**src/rtl/fv_core_pkg.sv**
```systemverilog
// fv_core_pkg: shared FSM state and requester-ID types for the data-memory arbiter.
package fv_core_pkg;
    typedef enum logic {IDLE = 1'b0, WAIT = 1'b1} state_t;
    typedef logic req_id_t;
endpackage

```
**src/rtl/fv_rr_arb2.sv**
```systemverilog
// fv_rr_arb2: 2-way round-robin grant; the pointer favours one requester and flips to the loser on every grant.
module fv_rr_arb2
    import fv_core_pkg::*;
(
    input  logic       clk,
    input  logic       reset,
    input  logic       en,
    input  logic [1:0] req,
    output logic [1:0] gnt,
    output req_id_t    gnt_id
);
    logic ptr;
    always_comb begin
        gnt_id = req_id_t'(req[1] && (!req[0] || ptr));
        gnt    = en ? (gnt_id ? {req[1], 1'b0} : {1'b0, req[0]}) : 2'b00;
    end
    always_ff @(posedge clk or posedge reset)
        if (reset) ptr <= 1'b0;
        else if (|gnt) ptr <= ~gnt_id;
endmodule

```
**src/rtl/fv_dmem_arbiter.sv**
```systemverilog
// fv_dmem_arbiter: arbitrates two load/store streams onto one data-memory port, one access in flight.
// Define FV_DMEM_SPLIT_EN to give each stream its own half of the memory.
module fv_dmem_arbiter
    import fv_core_pkg::*;
#(
    parameter int ADDR_WIDTH = 32,
    parameter int DATA_WIDTH = 32,
    parameter int DMEM_SIZE  = 1024
)
(
    input  logic                  clk,
    input  logic                  reset,
    input  logic                  req0_valid,
    output logic                  req0_ready,
    input  logic                  req0_we,
    input  logic [ADDR_WIDTH-1:0] req0_addr,
    input  logic [DATA_WIDTH-1:0] req0_wdata,
    input  logic                  req1_valid,
    output logic                  req1_ready,
    input  logic                  req1_we,
    input  logic [ADDR_WIDTH-1:0] req1_addr,
    input  logic [DATA_WIDTH-1:0] req1_wdata,
    output logic                  resp0_valid,
    output logic [DATA_WIDTH-1:0] resp0_rdata,
    output logic                  resp0_err,
    output logic                  resp1_valid,
    output logic [DATA_WIDTH-1:0] resp1_rdata,
    output logic                  resp1_err,
    output logic                  mem_req,
    output logic                  mem_we,
    output logic [ADDR_WIDTH-1:0] mem_addr,
    output logic [DATA_WIDTH-1:0] mem_wdata,
    input  logic                  mem_rvalid,
    input  logic [DATA_WIDTH-1:0] mem_rdata
);
`ifdef FV_DMEM_SPLIT_EN
    localparam logic [ADDR_WIDTH-1:0] LIMIT  = ADDR_WIDTH'(DMEM_SIZE / 2);
    localparam logic [ADDR_WIDTH-1:0] OFFSET = ADDR_WIDTH'(DMEM_SIZE / 2);
`else
    localparam logic [ADDR_WIDTH-1:0] LIMIT  = ADDR_WIDTH'(DMEM_SIZE);
    localparam logic [ADDR_WIDTH-1:0] OFFSET = '0;
`endif

    state_t                state, next_state;
    logic [1:0]            gnt;
    req_id_t               gid, owner;
    logic                  accept, oor, hit, done, sel_we;
    logic [ADDR_WIDTH-1:0] sel_addr;
    logic [DATA_WIDTH-1:0] sel_wdata;

    // Ready is combinational, so it is masked by reset to keep all outputs low during reset.
    fv_rr_arb2 u_arb (
        .clk    (clk),
        .reset  (reset),
        .en     (state == IDLE && !reset),
        .req    ({req1_valid, req0_valid}),
        .gnt    (gnt),
        .gnt_id (gid)
    );

    assign req0_ready = gnt[0];
    assign req1_ready = gnt[1];

    always_comb begin
        sel_addr   = gid ? req1_addr : req0_addr;
        sel_we     = gid ? req1_we : req0_we;
        sel_wdata  = gid ? req1_wdata : req0_wdata;
        accept     = |gnt;
        oor        = sel_addr >= LIMIT;
        hit        = accept && !oor;
        done       = state == WAIT && mem_rvalid;
        next_state = state;
        if (hit) next_state = WAIT;
        else if (done) next_state = IDLE;
    end

    always_ff @(posedge clk or posedge reset)
        if (reset) state <= IDLE;
        else state <= next_state;

    always_ff @(posedge clk or posedge reset) begin
        if (reset) begin
            mem_req     <= 1'b0;
            mem_we      <= 1'b0;
            mem_addr    <= '0;
            mem_wdata   <= '0;
            owner       <= 1'b0;
            resp0_valid <= 1'b0;
            resp0_err   <= 1'b0;
            resp0_rdata <= '0;
            resp1_valid <= 1'b0;
            resp1_err   <= 1'b0;
            resp1_rdata <= '0;
        end else begin
            mem_req     <= hit;
            mem_we      <= hit && sel_we;
            mem_addr    <= hit ? sel_addr + (gid ? OFFSET : ADDR_WIDTH'(0)) : '0;
            mem_wdata   <= hit ? sel_wdata : '0;
            if (accept) owner <= gid;
            resp0_valid <= (done && !owner) || (accept && oor && !gid);
            resp1_valid <= (done && owner) || (accept && oor && gid);
            resp0_err   <= accept && oor && !gid;
            resp1_err   <= accept && oor && gid;
            resp0_rdata <= (done && !owner) ? mem_rdata : '0;
            resp1_rdata <= (done && owner) ? mem_rdata : '0;
        end
    end
endmodule

```
**config.mk**
```make
export PLATFORM = ihp-sg13g2
export DESIGN_NAME = fv_dmem_arbiter
export DESIGN_NICKNAME = d
export VERILOG_FILES = /design/src/rtl/fv_core_pkg.sv /design/src/rtl/fv_rr_arb2.sv /design/src/rtl/fv_dmem_arbiter.sv
export SDC_FILE = /design/constraint.sdc
export NUM_CORES = 1
export LEC_CHECK = 0
export BUFFER_PORTS_ARGS = -buffer_cell sg13g2_buf_2
export CAP_MARGIN = 20
export CORE_AREA = 24 24 223 127
export CTS_CLUSTER_SIZE = 4
export DETAILED_ROUTE_END_ITERATION = 7
export DIE_AREA = 0 0 247 151
export GPL_ROUTABILITY_DRIVEN = 0
export HOLD_SLACK_MARGIN = 0.05
export PLACE_DENSITY = 0.77
export SYNTH_ARGS = -nofsm -noshare
export SYNTH_HDL_FRONTEND = slang
export SYNTH_HIERARCHICAL = 1
export SYNTH_SLANG_ARGS = --single-unit
```
**constraint.sdc**
```tcl
create_clock -name clk -period 2.9 [get_ports clk]
set_clock_uncertainty 0.15 [all_clocks]
set_input_delay 0.29 -clock clk [delete_from_list [all_inputs] [get_ports clk]]
set_output_delay 0.29 -clock clk [all_outputs]
set_load 0.01 [all_outputs]
```
==> results of run 1 <==
worst max-delay path by stage:
stage	depth (start not counted)	to	slack (ns)
after detailed placement	10	mem_wdata[10]	0.81
final	11	mem_wdata[10]	0.44
after floorplan	1	mem_addr[0]	0.30
after global routing	11	mem_wdata[16]	0.32
after global placement	10	mem_wdata[9]	0.92
after CTS	11	mem_wdata[10]	0.51
power groups by stage:
stage	sequential [mW]	combinational [mW]	clock (mW)
after floorplan	2.19	0.115	0
after global placement	2.18	0.206	0
after detailed placement	2.18	0.210	0
after CTS	2.17	0.280	2.29
after global routing	2.17	0.317	2.40
final	2.17	0.295	2.31
synth_stat cells (4+ instances only):
library cell  number
buf_4              5
inv_1              5
nand2b_1          44
nor4_1             9
dfrbpq_1         115
buf_8              7
nor2_1             6
buf_16             4
nor3_1             6
and2_1            66
buf_1             37
a221oi_1          43
nand2_1           48
critical path: stages:
cell           delay, ns
dlygate4sd3_1       0.36
buf_2               0.09
and2_1              0.17
nor3_2              0.12
nand4_1             0.23
or2_1               0.23
buf_1               0.18
buf_2               0.15
buf_1               0.15
a221oi_1            0.18
dlygate4sd3_1       0.40
state kept, by name, summed over array words and instances (netlist names):
register / flops
mem_addr: 10
owner: 1
resp0_err: 1
resp0_valid: 1
state: 1
mem_we: 1
resp0_rdata: 32
mem_wdata: 32
resp1_valid: 1
resp1_rdata: 32
u_arb/ptr: 1
mem_req: 1
resp1_err: 1
what timing repair did:
action | 4_1_cts | 5_1_grt
resized for setup | 0 | 0
setup buffers | 0 | 0
endpoints found under the hold margin | 109 | 0
hold buffers | 121 | 0
cell type report:
type	instances	area, µm²
Multi-Input combinational cell	241	2420
Timing Repair Buffer	462	4960
Sequential cell	115	5630
Clock inverter	13	70.8
Clock buffer	49	1500
Inverter	5	27.2
Fill cell	751	4750
Tie cell	22	160
cells by family after synthesis:
logic type | share of synthesized area, %
AOI/OAI and AO/OA | 7.53
buffers and inverters | 8.24
DFF | 64.1
muxes | 0.206
other | 0.0826
and+or+nand+nor | 19.8
routing by layer:
layer | vias up | GRT usage, % | part of all wire [%] | routed length (µm)
Metal5 | - | 0 | 0.062 | 19
Metal4 | 3 | 1.22 | 7.1 | 2180
Metal3 | 250 | 11.4 | 30 | 9180
Metal2 | 2484 | 32.2 | 63 | 19300
Metal1 | 2448 | - | - | -
through the flow:
stage | worst slack [ns] | hold WS, ns | utilization [%] | instances
finish | 0.444 | 0.0808 | 75.7 | 907
global route | 0.323 | 0.0874 | 75.7 | 907
CTS | 0.505 | 0.0645 | 75.7 | 907
detailed placement | 0.813 | 0.176 | 57.5 | 724
global placement | 0.923 | 0.163 | 57.5 | 724
floorplan | 0.297 | 0.140 | - | 437
==> summary.txt, run 1 <==
F_max = 407 MHz
Setup Total Neg Slack = 0 ns
Status = finished with violations
Slew @ Worst Pin = 0.370 ns
Slew headroom = 85.3%
HP Start = mem_rvalid
Hold Path Cell Cnt = 3
Worst r2r dst = mem_wdata[10]
Die Area = 0.0373 mm²
Routed vias = 5,185
Fin crit share = 84.7%
Antenna Violating Nets Remaining = 0
First-pass GRT wire length = 43,300 µm
Data arrival time of the worst path = 2.55 ns
GRT Total Usage = 10.5%
1st-pass router iterations = 4
Max-fanout violation count = 1
Pwr Total = 4.77 mW
Yosys warnings = 4
Root buffer selected by CTS = buf_8
Total Wirelength = 30,700 µm
Psw = 0.802 mW
Synth-to-Final Area Change = 68.2%
Synthesis-stage register bit count = 115
Origin of the worst setup path = req1_valid
Switch share = 16.8%
Worst hold path type = in -> reg
Synth area leader = dfrbpq_1
Dominant cells by area after synthesis = dfrbpq_1 64%, a221oi_1 7.1%, and2_1 6.8%, nand2b_1 4.5%, nand2_1 4.0%
Worst r2r src = u_arb/ptr
Pin count of the biggest net entering global routing = 17
H-tree levels = 5
I/O Buffers = 280
P_int = 3.97 mW
Worst Hold Path EP = state
FP Rows = 26
Die span in y = 151 µm
Yosys top cell area share = 64.1%
Unrepaired setup endpoints after global routing = no
Core Area = 0.0195 mm²
CTS sink cnt = 115
Tmin final = 2.46 ns
Clock-pin slew of the registers on the worst-case setup and hold paths = 0.02 ns
Static Leak = 458 nW
Mapped Cells = 416
Critical path launch point type = input pin
Tap Count = 0
Setup CP Type = in -> reg
Synth Cell Area = 0.00879 mm²
Primary FF master, synth = dfrbpq_1
Failing checks = fanout limit
Peak supply drop = 5870 µV
Commonest non-fill, non-tap cell in the layout = buf_2
Number of buffers on the longest clock path = 3
DR vias/cell = 5.72
Yosys cell types = 26
GRT overflow = 0
Number of global-route vias before repair = 5,143
Final setup fails = 0
Post-synthesis sequential area ratio = 64.1%
Logic gate share of total power = 6.2%
Initial core utilization = 45.0%
Setup slack, reg-to-reg = 0.52 ns
Iteration-0 DRC Markers = 550
Routed WL per cell = 33.8 µm
Max Slew Vio Count = 0
Chip width = 247 µm
Req. time, crit path = 2.99 ns
DRC = 0
Hold Vio Cnt, Final = 0
# diodes = 0
Total CTS buffers = 49
Critical path peak fanout = 8
Syn Area/Cell = 21.1 µm²
DP Area = 0.0112 mm²
CTS tree = done
Ratio of cells with drive above 1 in the final layout = 36.9%
Power density over the cells = 323 mW/mm²
FF-to-FF path depth = 10
Final #Nets = 1,063
Initial antenna violation count = 0
Final instance area = 0.0148 mm²
CP endpoint kind = flip-flop
Clock Latency Late Sink = 0.35 ns
Max-capacitance violation count = 0
Clock share of power = 48.4%
Most frequent cells in the layout = 281 x buf_2, 121 x dlygate4sd3_1, 115 x dfrbpq_1
I/O Pins = 303
Seq pwr share = 45.4%
DP HPWL = 21,100 µm
Power figures use the tool's default switching activity.
==> run 2, diff against run 1 <==
--- a/config.mk
+++ b/config.mk
@@ -7,13 +7,13 @@
 export LEC_CHECK = 0
 export BUFFER_PORTS_ARGS = -buffer_cell sg13g2_buf_2
 export CAP_MARGIN = 20
-export CORE_AREA = 24 24 223 127
+export CORE_AREA = 24 24 235 133
 export CTS_CLUSTER_SIZE = 4
 export DETAILED_ROUTE_END_ITERATION = 7
-export DIE_AREA = 0 0 247 151
+export DIE_AREA = 0 0 259 157
 export GPL_ROUTABILITY_DRIVEN = 0
 export HOLD_SLACK_MARGIN = 0.05
-export PLACE_DENSITY = 0.77
+export PLACE_DENSITY = 0.72
 export SYNTH_ARGS = -nofsm -noshare
 export SYNTH_HDL_FRONTEND = slang
 export SYNTH_HIERARCHICAL = 1
==> constraint.sdc (replaced) <==
create_clock -name clk -period 2.1 [get_ports clk]
set_clock_uncertainty 0.15 [all_clocks]
set_input_delay 0.21 -clock clk [delete_from_list [all_inputs] [get_ports clk]]
set_output_delay 0.21 -clock clk [all_outputs]
set_load 0.01 [all_outputs]
==> summary.txt, run 2 (synthesis gave the netlist of run 1 again) <==
Status = finished with violations (unchanged)
Failing checks = fanout limit (unchanged)
GRT overflow = 0 (unchanged)
Root buffer selected by CTS = buf_8 (unchanged)
I/O Buffers = 280 (unchanged)
Final setup fails = 0 (unchanged)
Seq pwr share = 45.3% (was 45.4%)
HP Start = req0_addr[28] (was mem_rvalid)
Setup WS post-layout = 0.0743 ns (was 0.444 ns)
Commonest non-fill, non-tap cell in the layout = buf_2 (unchanged)
Iteration-0 DRC Markers = 330 (was 550)
Core Area = 0.0223 mm² (was 0.0195 mm²)
Total CTS buffers = 49 (unchanged)
Req. time, crit path = 2.19 ns (was 2.99 ns)
CP endpoint kind = flip-flop (unchanged)
Clock-pin slew of the registers on the worst-case setup and hold paths = 0.02 ns (about the same)
Setup slack at placement = 0.171 ns (was 0.813 ns)
Number of buffers on the longest clock path = 3 (unchanged)
Max-capacitance violation count = 0 (unchanged)
Die span in y = 157 µm (was 151 µm)
Slew @ Worst Pin = 0.398 ns (was 0.370 ns)
Total Wirelength = 31,000 µm (was 30,700 µm)
P_int = 5.51 mW (was 3.97 mW)
Fin crit share = 96.5%
Setup Total Neg Slack = 0 ns (unchanged)
Psw = 1.09 mW (was 0.802 mW)
Power density over the cells = 443 mW/mm² (was 323 mW/mm²)
Worst r2r dst = mem_wdata[5] (was mem_wdata[10])
Hold Vio Cnt, Final = 0 (unchanged)
1st-pass router iterations = 4 (unchanged)
DR vias/cell = 5.46 (was 5.72)
DP HPWL = 23,200 µm (was 21,100 µm)
Max Slew Vio Count = 0 (unchanged)
H-tree levels = 5 (unchanged)
Final #Nets = 1,075 (was 1,063)
Largest regs = mem_wdata x32, resp0_rdata x32, resp1_rdata x32 (unchanged)
First-pass GRT wire length = 43,900 µm (was 43,300 µm)
Clock share of power = 48.0% (was 48.4%)
Pin count of the biggest net entering global routing = 17 (unchanged)
I/O Pins = 303 (unchanged)
CTS sink cnt = 115 (unchanged)
Setup slack, reg-to-reg = 0.09 ns (was 0.52 ns)
Pwr Total = 6.60 mW (was 4.77 mW)
FP Rows = 28 (was 26)
Switch share = 16.5% (was 16.8%)
Unrepaired setup endpoints after global routing = no (unchanged)
GRT Total Usage = 9.84% (was 10.5%)
Setup CP Type = in -> reg (unchanged)
Worst r2r src = u_arb/ptr (unchanged)
Slew headroom = 84.1% (was 85.3%)
Most frequent cells in the layout = 283 x buf_2, 122 x dlygate4sd3_1, 115 x dfrbpq_1 (was 281 x buf_2, 121 x dlygate4sd3_1, 115 x dfrbpq_1)
Max-fanout violation count = 1 (unchanged)
Logic gate share of total power = 6.7% (was 6.2%)
Number of global-route vias before repair = 5,237 (was 5,143)
Routed WL per cell = 33.8 µm (about the same)
Worst hold path type = in -> reg (unchanged)
Chip width = 259 µm (was 247 µm)
Clock Latency Late Sink = 0.35 ns (about the same)
DRC = 0 (unchanged)
Critical path launch point type = input pin (unchanged)
F_max = 494 MHz
# diodes = 0 (unchanged)
Initial core utilization = 39.4% (was 45.0%)
Antenna Violating Nets Remaining = 0 (unchanged)
Final core occ = 66.8% (was 75.7%)
Peak supply drop = 4370 µV (was 5870 µV)
FF-to-FF path depth = 9 (was 10)
CTS tree = done (unchanged)
Die Area = 0.0407 mm² (was 0.0373 mm²)
Data arrival time of the worst path = 2.12 ns (was 2.55 ns)
Critical path peak fanout = 8 (unchanged)
Initial antenna violation count = 0 (unchanged)
Routed vias = 5,022 (was 5,185)
Static Leak = 614 nW (was 458 nW)
Worst Hold Path EP = resp1_valid (was state)
Hold Path Cell Cnt = 5 (was 3)
Ratio of cells with drive above 1 in the final layout = 37.1% (was 36.9%)
Tmin final = 2.03 ns
Tap Count = 0 (unchanged)
Synth-to-Final Area Change = 69.6% (was 68.2%)
## run 2: cell types whose count changed in the layout (fill, tap and decap cells not counted), sizes merged
cell / change
dlygate4sd3: +1
buf: +11
## run 2: repair_timing
action,in CTS,in global routing
setup endpoints to repair,0,16
setup buffers,0,2
resized for setup,0,1
hold endpoints to repair,110,0
hold buffers,122,0
## run 2: stage by stage
stage / hold WS, ns / instances / instance area (µm²)
floorplan: 0.129 / 437 / 8940
global placement: 0.163 / 733 / 11300
detailed placement: 0.170 / 733 / 11300
CTS: 0.0652 / 917 / 14900
global route: 0.104 / 919 / 14900
finish: 0.0739 / 919 / 14900
## run 2: area by class of cell
type                       instances  area (µm²)
multi-input combinational        241        2420
tie                               22         160
clock buffer                      49        1500
sequential                       115        5630
timing repair buffer             474        5080
inverter                           5        29.0
fill                            1023        7400
clock inverter                    13        70.8
## run 2: critical path, cell delays in order
cell and delay, ns:
dlygate4sd3_1 0.38, buf_2 0.10, and2_1 0.11, nor3_2 0.10
nand4_1 0.13, buf_2 0.12, or2_1 0.21, buf_1 0.18
a221oi_1 0.19, dlygate4sd3_1 0.40
## run 2: worst max-delay path by stage
stage	start	end	slack, ns	depth (start not counted)
2_1_floorplan	reset	mem_addr[0]	0.53	1
3_3_place_gp	req0_valid	mem_addr[3]	0.25	9
3_5_place_dp	req0_valid	mem_addr[5]	0.17	9
4_1_cts	u_arb/ptr	mem_wdata[28]	0.02	8
5_1_grt	u_arb/ptr	mem_wdata[2]	0.0009	9
6_report	req1_valid	mem_wdata[5]	0.07	10
## run 2: power by group through the flow
stage          clock [mW]  combinational, mW  sequential (mW)
2_1_floorplan           0              0.159             3.02
3_3_place_gp            0              0.295             3.01
3_5_place_dp            0              0.305             3.01
4_1_cts              3.18              0.431             2.99
5_1_grt              3.33              0.478             2.99
6_report             3.17              0.443             2.99
## run 2: routing by layer
metal	GRT usage, %	vias to the layer above	wire length (µm)
Metal1	-	2469	-
Metal2	26.9	2387	17900
Metal3	13.9	164	12100
Metal4	0.0876	2	1120
Metal5	0	-	3
==> run 3, diff against run 2 <==
--- a/config.mk
+++ b/config.mk
@@ -14,6 +14,7 @@
 export GPL_ROUTABILITY_DRIVEN = 0
 export HOLD_SLACK_MARGIN = 0.05
 export PLACE_DENSITY = 0.72
+export RECOVER_POWER = 25
 export SYNTH_ARGS = -nofsm -noshare
 export SYNTH_HDL_FRONTEND = slang
 export SYNTH_HIERARCHICAL = 1
==> summary.txt, run 3 (synthesis gave the netlist of run 1 again) <==
GRT overflow = 0 (unchanged)
Setup slack at placement = 0.171 ns (unchanged)
GRT Total Usage = 9.84% (unchanged)
Die span in y = 157 µm (unchanged)
Routed vias = 5,011 (was 5,022)
Slew headroom = 82.8% (was 84.1%)
Total Wirelength = 31,000 µm (about the same)
Total CTS buffers = 49 (unchanged)
DRC = 0 (unchanged)
Initial antenna violation count = 0 (unchanged)
Pwr Total = 6.60 mW (about the same)
Hold Vio Cnt, Final = 0 (unchanged)
Number of global-route vias before repair = 5,237 (unchanged)
Setup WS post-layout = 0.0845 ns (was 0.0743 ns)
Iteration-0 DRC Markers = 357 (was 330)
First-pass GRT wire length = 43,900 µm (unchanged)
F_max = 496 MHz (was 494 MHz)
Data arrival time of the worst path = 2.11 ns (was 2.12 ns)
Largest regs = mem_wdata x32, resp0_rdata x32, resp1_rdata x32 (unchanged)
Metal4 WL = 1070 µm (was 1120 µm)
Worst hold path type = in -> reg (unchanged)
Wl on Metal2 = 17,900 µm (about the same)
Pin count of the biggest net entering global routing = 17 (unchanged)
Clock Latency Late Sink = 0.36 ns (was 0.35 ns)
I/O Buffers = 280 (unchanged)
Power density over the cells = 445 mW/mm² (was 443 mW/mm²)
# diodes = 0 (unchanged)
I/O Pins = 303 (unchanged)
DR vias/cell = 5.45 (was 5.46)
Initial core utilization = 39.4% (unchanged)
CTS tree = done (unchanged)
CP endpoint kind = flip-flop (unchanged)
Static Leak = 613 nW (was 614 nW)
Unrepaired setup endpoints after global routing = no (unchanged)
Post-Layout Cell Count = 919 (unchanged)
Chip width = 259 µm (unchanged)
Req. time, crit path = 2.19 ns (about the same)
Final setup fails = 0 (unchanged)
CTS sink cnt = 115 (unchanged)
Core Area = 0.0223 mm² (unchanged)
Commonest non-fill, non-tap cell in the layout = buf_2 (unchanged)
Max Slew Vio Count = 0 (unchanged)
Max-fanout violation count = 1 (unchanged)
Antenna Violating Nets Remaining = 0 (unchanged)
Max-capacitance violation count = 0 (unchanged)
Status = finished with violations (unchanged)
Tmin final = 2.02 ns (was 2.03 ns)
Fin Hold WS = 0.0704 ns (was 0.0739 ns)
Die Area = 0.0407 mm² (unchanged)
DR WL Metal3 = 12,000 µm (was 12,100 µm)
Routed WL per cell = 33.7 µm (was 33.8 µm)
Peak supply drop = 4350 µV (was 4370 µV)
Fin crit share = 96.0% (was 96.5%)
DP HPWL = 23,200 µm (unchanged)
H-tree levels = 5 (unchanged)
Final #Nets = 1,075 (unchanged)
Ratio of cells with drive above 1 in the final layout = 32.4% (was 37.1%)
Failing checks = fanout limit (unchanged)
Tap Count = 0 (unchanged)
Most frequent cells in the layout = 241 x buf_2, 122 x dlygate4sd3_1, 115 x dfrbpq_1 (was 283 x buf_2, 122 x dlygate4sd3_1, 115 x dfrbpq_1)
Synth-to-Final Area Change = 68.7% (was 69.6%)
Root buffer selected by CTS = buf_8 (unchanged)
Clock-pin slew of the registers on the worst-case setup and hold paths = 0.02 ns (about the same)
Number of buffers on the longest clock path = 3 (unchanged)
Placed insts = 733 (unchanged)
Setup CP Type = in -> reg (unchanged)
Critical path launch point type = input pin (unchanged)
Setup Total Neg Slack = 0 ns (unchanged)
FP Rows = 28 (unchanged)
Slew @ Worst Pin = 0.432 ns (was 0.398 ns)
Critical path peak fanout = 8 (unchanged)
1st-pass router iterations = 4 (unchanged)
## run 3: through the flow
stage	utilization (%)	area [µm²]
detailed placement	50.7	11300
global placement	50.7	11300
finish	66.5	14800
global route	66.5	14800
CTS	66.7	14900
floorplan	-	8940
## run 3: what timing repair did
| action | in CTS | in global routing |
|---|---|---|
| hold buffers | 122 | 0 |
| setup buffers | 0 | 2 |
| hold endpoints to repair | 110 | 0 |
| endpoints found under the setup margin | 0 | 16 |
| resized for setup | 0 | 1 |
## run 3: worst paths after layout
path                          startpoint  depth (start not counted)             to  slack, ns
max                           req1_valid                         10   mem_wdata[5]       0.08
min                        req0_addr[28]                          5    resp1_valid       0.07
max reg2reg                    u_arb/ptr                          9   mem_wdata[5]       0.10
min reg2reg                        owner                          1          owner       0.18
max in group asynchronous          reset                          5  mem_wdata[20]       0.76
min in group asynchronous          reset                          3      u_arb/ptr       0.31
## run 3: routing by layer
metal | vias to the layer above | global-route usage (%) | part of all wire [%]
Metal1 | 2472 | - | -
Metal2 | 2383 | 26.9 | 58
Metal3 | 156 | 13.9 | 39
Metal4 | 0 | 0.0876 | 3.5
Metal5 | - | 0 | 0
## run 3: area by class of cell
| type | instances | area [µm²] |
|---|---|---|
| Clock buffer | 49 | 1500 |
| Clock inverter | 13 | 70.8 |
| Fill cell | 1041 | 7480 |
| Inverter | 5 | 27.2 |
| Multi-Input combinational cell | 241 | 2420 |
| Sequential cell | 115 | 5630 |
| Tie cell | 22 | 160 |
| Timing Repair Buffer | 474 | 5010 |
## run 3: critical path, stage by stage
cell and delay, ns:
dlygate4sd3_1 0.38, buf_2 0.10, and2_1 0.11, nor3_2 0.10, nand4_1 0.12, buf_2 0.12
or2_1 0.21, buf_1 0.18, a221oi_1 0.18, dlygate4sd3_1 0.40
## run 3: power breakdown
part	internal [mW]	total, mW	switching [mW]
clock	2.27	3.17	0.898
combinational	0.254	0.441	0.186
sequential	2.98	2.99	0.00532
